<file path="src/rtl/mux_n_to_1_rr_pkg.sv">
// mux_pkg: shared mode encodings and helpers for the N:1 mux.
// Used by the arbiter, the interface and the top level.
package mux_pkg;

  typedef enum logic {
    MODE_FIXED = 1'b0,
    MODE_RR    = 1'b1
  } mode_e;

  function automatic int wrap_inc(int v, int n);
    return (v + 1 >= n) ? 0 : v + 1;
  endfunction

endpackage

</file>
<file path="src/rtl/mux_n_to_1_rr_if.sv">
// mux_n_to_1_rr_if: input channels, mode/sel and output stream.
// slave = mux side, master = producer/consumer side.
interface mux_n_to_1_rr_if
  import mux_pkg::*;
#(
  parameter int WIDTH = 8,
  parameter int CH    = 4,
  parameter int SELW  = $clog2(CH)
);
  logic [CH*WIDTH-1:0] in_data;
  logic [CH-1:0]       in_valid;
  logic [CH-1:0]       in_ready;
  mode_e               mode;
  logic [SELW-1:0]     sel;
  logic [WIDTH-1:0]    out_data;
  logic [SELW-1:0]     out_ch;
  logic                out_valid;
  logic                out_ready;

  modport slave (
    input  in_data, in_valid, mode, sel, out_ready,
    output in_ready, out_data, out_ch, out_valid
  );

  modport master (
    output in_data, in_valid, mode, sel, out_ready,
    input  in_ready, out_data, out_ch, out_valid
  );
endinterface

</file>
<file path="src/rtl/mux_n_to_1_rr_arb.sv">
// rr_arbiter: valid_i, ptr_i, mode_i, sel_i -> grant_o (one-hot),
// idx_o (granted index), any_o (some channel granted).
module rr_arbiter
  import mux_pkg::*;
#(
  parameter int CH   = 4,
  parameter int SELW = $clog2(CH)
) (
  input  logic [CH-1:0]   valid_i,
  input  logic [SELW-1:0] ptr_i,
  input  mode_e           mode_i,
  input  logic [SELW-1:0] sel_i,
  output logic [CH-1:0]   grant_o,
  output logic [SELW-1:0] idx_o,
  output logic            any_o
);

  // Rotated view: bit i is channel (ptr+i) mod CH.
  logic [2*CH-1:0] dbl;
  assign dbl = {valid_i, valid_i} >> ptr_i;

  always_comb begin
    grant_o = '0;
    idx_o   = '0;
    any_o   = 1'b0;
    unique case (mode_i)
      MODE_FIXED: begin
        // sel >= CH never matches, so no grant.
        for (int k = 0; k < CH; k++) begin
          if (k == int'(sel_i) && valid_i[k]) begin
            grant_o[k] = 1'b1;
            idx_o      = SELW'(k);
            any_o      = 1'b1;
          end
        end
      end
      MODE_RR: begin
        for (int i = 0; i < CH; i++) begin
          if (!any_o && dbl[i]) begin
            any_o   = 1'b1;
            idx_o   = SELW'((int'(ptr_i) + i) % CH);
            grant_o = CH'(1) << ((int'(ptr_i) + i) % CH);
          end
        end
      end
    endcase
  end

endmodule

</file>
<file path="src/rtl/mux_n_to_1_rr.sv">
// mux_n_to_1_rr: CH:1 stream mux, fixed or round-robin, 1-cycle reg.
// Ports: clk, rst_n (async low), bus (mux_n_to_1_rr_if.slave).
module mux_n_to_1_rr
  import mux_pkg::*;
#(
  parameter int WIDTH = 8,
  parameter int CH    = 4,
  parameter int SELW  = $clog2(CH)
) (
  input logic            clk,
  input logic            rst_n,
  mux_n_to_1_rr_if.slave bus
);

  logic [WIDTH-1:0] out_data_q, out_data_d;
  logic [SELW-1:0]  out_ch_q, out_ch_d;
  logic             out_valid_q, out_valid_d;
  logic [SELW-1:0]  ptr_q, ptr_d;

  logic [CH-1:0]    grant;
  logic [SELW-1:0]  idx;
  logic             any;
  logic             open;
  logic [WIDTH-1:0] data_sel;

  rr_arbiter #(.CH(CH), .SELW(SELW)) u_arb (
    .valid_i (bus.in_valid),
    .ptr_i   (ptr_q),
    .mode_i  (bus.mode),
    .sel_i   (bus.sel),
    .grant_o (grant),
    .idx_o   (idx),
    .any_o   (any)
  );

  assign open = !out_valid_q || bus.out_ready;

  // Gated by rst_n so nothing is accepted while in reset.
  assign bus.in_ready = (rst_n && open) ? grant : '0;

  always_comb begin
    data_sel = '0;
    for (int k = 0; k < CH; k++) begin
      if (grant[k]) data_sel = bus.in_data[k*WIDTH +: WIDTH];
    end
  end

  always_comb begin
    out_data_d  = out_data_q;
    out_ch_d    = out_ch_q;
    out_valid_d = out_valid_q;
    ptr_d       = ptr_q;
    if (open) begin
      out_valid_d = any;
      if (any) begin
        out_data_d = data_sel;
        out_ch_d   = idx;
        ptr_d      = SELW'(wrap_inc(int'(idx), CH));
      end
    end
  end

  always_ff @(posedge clk or negedge rst_n) begin
    if (!rst_n) begin
      out_data_q  <= '0;
      out_ch_q    <= '0;
      out_valid_q <= 1'b0;
      ptr_q       <= '0;
    end else begin
      out_data_q  <= out_data_d;
      out_ch_q    <= out_ch_d;
      out_valid_q <= out_valid_d;
      ptr_q       <= ptr_d;
    end
  end

  assign bus.out_data  = out_data_q;
  assign bus.out_ch    = out_ch_q;
  assign bus.out_valid = out_valid_q;

endmodule

</file>
<file path="src/flat_wrapper.sv">
// flat-port wrapper written by rule: the top's interface ports become plain ports
module mux_n_to_1_rr_flat import mux_pkg::*;
#(
  parameter int WIDTH = 8,
  parameter int CH    = 4,
  parameter int SELW  = $clog2(CH)
)
  (clk, rst_n, bus_in_data, bus_in_valid, bus_mode, bus_sel, bus_out_ready, bus_in_ready, bus_out_data, bus_out_ch, bus_out_valid);
  mux_n_to_1_rr_if #(.WIDTH(WIDTH), .CH(CH), .SELW(SELW)) bus_i ();
  input logic clk;
  input logic rst_n;
  input wire logic [$bits(bus_i.in_data)-1:0] bus_in_data;
  input wire logic [$bits(bus_i.in_valid)-1:0] bus_in_valid;
  input wire logic [$bits(bus_i.mode)-1:0] bus_mode;
  input wire logic [$bits(bus_i.sel)-1:0] bus_sel;
  input wire logic [$bits(bus_i.out_ready)-1:0] bus_out_ready;
  output wire logic [$bits(bus_i.in_ready)-1:0] bus_in_ready;
  output wire logic [$bits(bus_i.out_data)-1:0] bus_out_data;
  output wire logic [$bits(bus_i.out_ch)-1:0] bus_out_ch;
  output wire logic [$bits(bus_i.out_valid)-1:0] bus_out_valid;
  assign bus_i.in_data = bus_in_data;
  assign bus_i.in_valid = bus_in_valid;
  assign bus_i.mode = bus_mode;
  assign bus_i.sel = bus_sel;
  assign bus_i.out_ready = bus_out_ready;
  assign bus_in_ready = bus_i.in_ready;
  assign bus_out_data = bus_i.out_data;
  assign bus_out_ch = bus_i.out_ch;
  assign bus_out_valid = bus_i.out_valid;
  mux_n_to_1_rr #(.WIDTH(WIDTH), .CH(CH), .SELW(SELW)) u_core (.clk(clk), .rst_n(rst_n), .bus(bus_i));
endmodule
</file>
<file path="config.mk">
export PLATFORM = ihp-sg13g2
export DESIGN_NAME = mux_n_to_1_rr_flat
export DESIGN_NICKNAME = d
export VERILOG_FILES = /design/src/rtl/mux_n_to_1_rr_pkg.sv /design/src/rtl/mux_n_to_1_rr_if.sv /design/src/rtl/mux_n_to_1_rr_arb.sv /design/src/rtl/mux_n_to_1_rr.sv /design/src/flat_wrapper.sv
export SDC_FILE = /design/constraint.sdc
export NUM_CORES = 1
export LEC_CHECK = 0
export BUFFER_PORTS_ARGS = -buffer_cell sg13g2_buf_4
export CAP_MARGIN = 20
export CORE_MARGIN = 25
export CORE_UTILIZATION = 34
export CTS_CLUSTER_DIAMETER = 60
export DETAILED_ROUTE_END_ITERATION = 10
export PLACE_DENSITY = 0.69
export REMOVE_ABC_BUFFERS = 1
export SLEW_MARGIN = 30
export SYNTH_ARGS = -nofsm -noshare
export SYNTH_HDL_FRONTEND = slang
export SYNTH_SLANG_ARGS = --single-unit
</file>
<file path="constraint.sdc">
create_clock -name clk -period 2.25 [get_ports clk]
set_input_delay 0.1125 -clock clk [delete_from_list [all_inputs] [get_ports clk]]
set_output_delay 0.1125 -clock clk [all_outputs]
set_load 0.02 [all_outputs]
</file>
==> impl_metrics.sql <==
INSERT INTO impl_metrics (metric_group, metric, value, unit) VALUES
('outcome', 'run_status', 'finished clean', ''),
('die', 'die_area', '18000', 'µm²'),
('sta', 'period_minus_slack', '1540', 'ps'),
('synth', 'netlist_instances', '183', ''),
('worst_setup_path', 'worstPathRequired', '2140', 'ps'),
('place', 'place.port_buffers', '56', ''),
('global_routing', 'antenna_found_initial', '0', ''),
('synth', 'ys_ff_latch', '13', ''),
('sta', 'rsz0062_at_grt', 'no', ''),
('final_layout', 'n_antenna_cell', '0', ''),
('worst_setup_path', 'critical_path.slowest_cell', 'sg13g2_nor3_2', ''),
('drt', 'dr.pass1.iters', '4', ''),
('worst_setup_path', 'timing.critical_path.fanout_max', '8', ''),
('drt', 'routed_wirelength', '6930', 'µm'),
('sta', 'fanout_violations', '0', ''),
('final_layout', 'final-seq-area', '637', 'µm²'),
('sta', 'timing_max_transition_violations_final', '0', ''),
('final_layout', 'layout-drive-gt1-share', '25.7', '%'),
('drt', 'drt_antenna_net_count', '0', ''),
('clock_network', 'numCtsBuffers', '3', ''),
('sta', 'timing_worst_slew_pin_value', '272', 'ps'),
('die', 'std_cell_core_area', '6630', 'µm²'),
('drt', 'metal3_wire_length', '3320', 'µm'),
('pwr', 'power-per-cell-area', '264', 'nW/µm²'),
('clock_network', 'max-clock-path-buffers', '2', ''),
('worst_setup_path', 'crit_path_max_incr_delay', '210', 'ps'),
('pwr', 'power.static_leakage', '233', 'nW'),
('pwr', 'power_frac_comb', '40.1', '%'),
('clock_network', 'clk_pin_slew', '50', 'ps'),
('worst_setup_path', 'critical_path.startpoint_type', 'flip-flop', ''),
('drt', 'routed_wire_length_per_instance', '27.8', 'µm'),
('drt', 'via_count_of_the_routed_design', '1522', ''),
('drt', 'route.top_layer_used', 'Metal4', ''),
('clock_network', 'tritoncts_num_sinks', '13', ''),
('die', 'initial_utilization', '36.2', '%'),
('worst_setup_path', 'critical_path.endpoint_type', 'output port', ''),
('global_routing', 'grt_max_degree', '9', ''),
('sta', 'fmax', '648', 'MHz'),
('pwr', 'worst_ir_drop_on_vdd', '0.00226', 'V'),
('synth', 'synth.cell_area', '2400', 'µm²'),
('sta', 'final.hold.worst_slack', '141', 'ps'),
('synth', 'yosysTopAreaCellShare', '26.5', '%'),
('synth', 'ys.warnings.count', '1', ''),
('clock_network', 'cts_hold_repair.buffers', '0', ''),
('sta', 'timing.final.crit_share', '68.6', '%'),
('place', 'place_area', '3140', 'µm²'),
('sta', 'worst_slew_slack_as_a_fraction_of_its_limit', '89.1', '%'),
('place', 'dpl.hpwl', '5950', 'µm'),
('min_path', 'hold_path_class', 'in -> async', ''),
('final_layout', 'mostFrequentLayoutCell', 'sg13g2_buf_4', ''),
('synth', 'synth_cell_types', '30', ''),
('worst_setup_path', 'cp_data_arrival_time', '1430', 'ps'),
('global_routing', 'global_route.overflow_total', '0', ''),
('clock_network', 'cts_tree', 'done', ''),
('drt', 'first_iter_violations', '92', ''),
('clock_network', 'postCtsSetupBuffers', '0', ''),
('pwr', 'seqPwrFrac', '47.7', '%'),
('worst_setup_path', 'worstSetupPathType', 'reg -> out', ''),
('pwr', 'switching_power', '0.255', 'mW'),
('final_layout', 'net_count_of_the_finished_layout', '292', ''),
('final_layout', 'area_used_by_multi_input_combinational_logic', '1420', 'µm²'),
('final_layout', 'layout.cell_area.non_filler', '3190', 'µm²'),
('sta', 'timing.clock.skew', '1.12', 'ps'),
('worst_setup_path', 'cell_chain_critical_path', 'buf_1, nand2b_1, a22oi_1, nor3_2, buf_1, nor2_1, nor2_1, buf_4', ''),
('pwr', 'total_internal_power', '0.587', 'mW'),
('sta', 'hold_violations', '0', ''),
('place', 'weighted_congestion_at_the_end_of_routability_driven_global_placement', '0.540', ''),
('pwr', 'pwr-share-clk', '12.2', '%'),
('drt', 'post-route-drc-count', '0', ''),
('drt', 'wl_metal2', '3490', 'µm'),
('clock_network', 'ctsHtreeMaxLevel', '1', '');
==> cells by family after synthesis <==
| group | after synthesis | share of synthesized area (%) |
|---|---|---|
| and+or+nand+nor | 76 | 31.7 |
| buffers and inverters | 34 | 14.2 |
| DFF | 13 | 26.5 |
| AOI/OAI and AO/OA | 60 | 27.6 |
==> cell type report <==
class                           count  share of cell area (%)
Multi-Input combinational cell    136                    44.7
Timing Repair Buffer               81                    31.2
Sequential cell                    13                    20.0
Inverter                           15                    2.56
Clock buffer                        3                    1.37
Clock inverter                      1                   0.171
==> synth_stat cells, drive strengths merged <==
| library cell | count |
|---|---|
| nand2 | 8 |
| nor4 | 2 |
| or2 | 1 |
| buf | 19 |
| or4 | 1 |
| nand3b | 1 |
| a22oi | 11 |
| a21o | 2 |
| and2 | 9 |
| a221oi | 16 |
| o21ai | 23 |
| dfrbpq | 13 |
| or3 | 3 |
| and4 | 1 |
| nor2 | 7 |
| inv | 15 |
| nand3 | 6 |
| nand4 | 9 |
| a21oi | 8 |
| nor3 | 4 |
| nand2b | 9 |
| nor2b | 7 |
| and3 | 8 |
==> final timing paths <==
check / from / to / slack [ps] / depth (start not counted)
setup / recovery: u_core.ptr_q[0] / bus_in_ready[0] / 710 / 8
hold / removal: rst_n / u_core.bus.out_data[0] / 140 / 1
setup reg to reg: u_core.ptr_q[0] / u_core.bus.out_data[5] / 850 / 7
hold reg to reg: u_core.bus.out_data[0] / u_core.bus.out_data[0] / 300 / 2
max in group asynchronous: rst_n / u_core.bus.out_data[2] / 1810 / 2
min in group clk: bus_in_data[16] / u_core.bus.out_data[0] / 180 / 3
==> power by group through the flow <==
stage / logic [mW] / clock network [mW] / registers [mW]
floorplan: 0.124 / 0 / 0.438
global placement: 0.337 / 0 / 0.405
detailed placement: 0.340 / 0 / 0.405
CTS: 0.340 / 0.106 / 0.402
global route: 0.373 / 0.115 / 0.406
finish: 0.338 / 0.103 / 0.402
==> layer usage <==
metal	track usage [%]	vias to the layer above
Metal1	-	816
Metal2	12.3	676
Metal3	9.03	30
Metal4	0.129	0
Metal5	0	-
==> per-stage QoR <==
stage                     cells  utilization (%)  setup slack (ps)  power [mW]
after floorplan             164                -               868       0.562
final                       249             48.1               708       0.842
after CTS                   249             48.1               721       0.848
after global routing        249             48.1               584       0.894
after detailed placement    245             47.3               761       0.745
after global placement      245             47.3               841       0.742
==> critical path: cells and delay by family (launching register included) <==
| kind | cells | cell delay [ps] |
|---|---|---|
| AND/OR/NAND/NOR | 4 | 480 |
| buffers and inverters | 3 | 470 |
| flip-flops | 1 | 190 |
| AO/OA/AOI/OAI | 1 | 110 |
==> registers in the layout, summed over array words and instances, names as in the netlist <==
signal,count
u_core.bus.out_ch,2
u_core.bus.out_data,8
u_core.bus.out_valid,1
u_core.ptr_q,2
No activity file was read; power rests on OpenSTA's default activity.
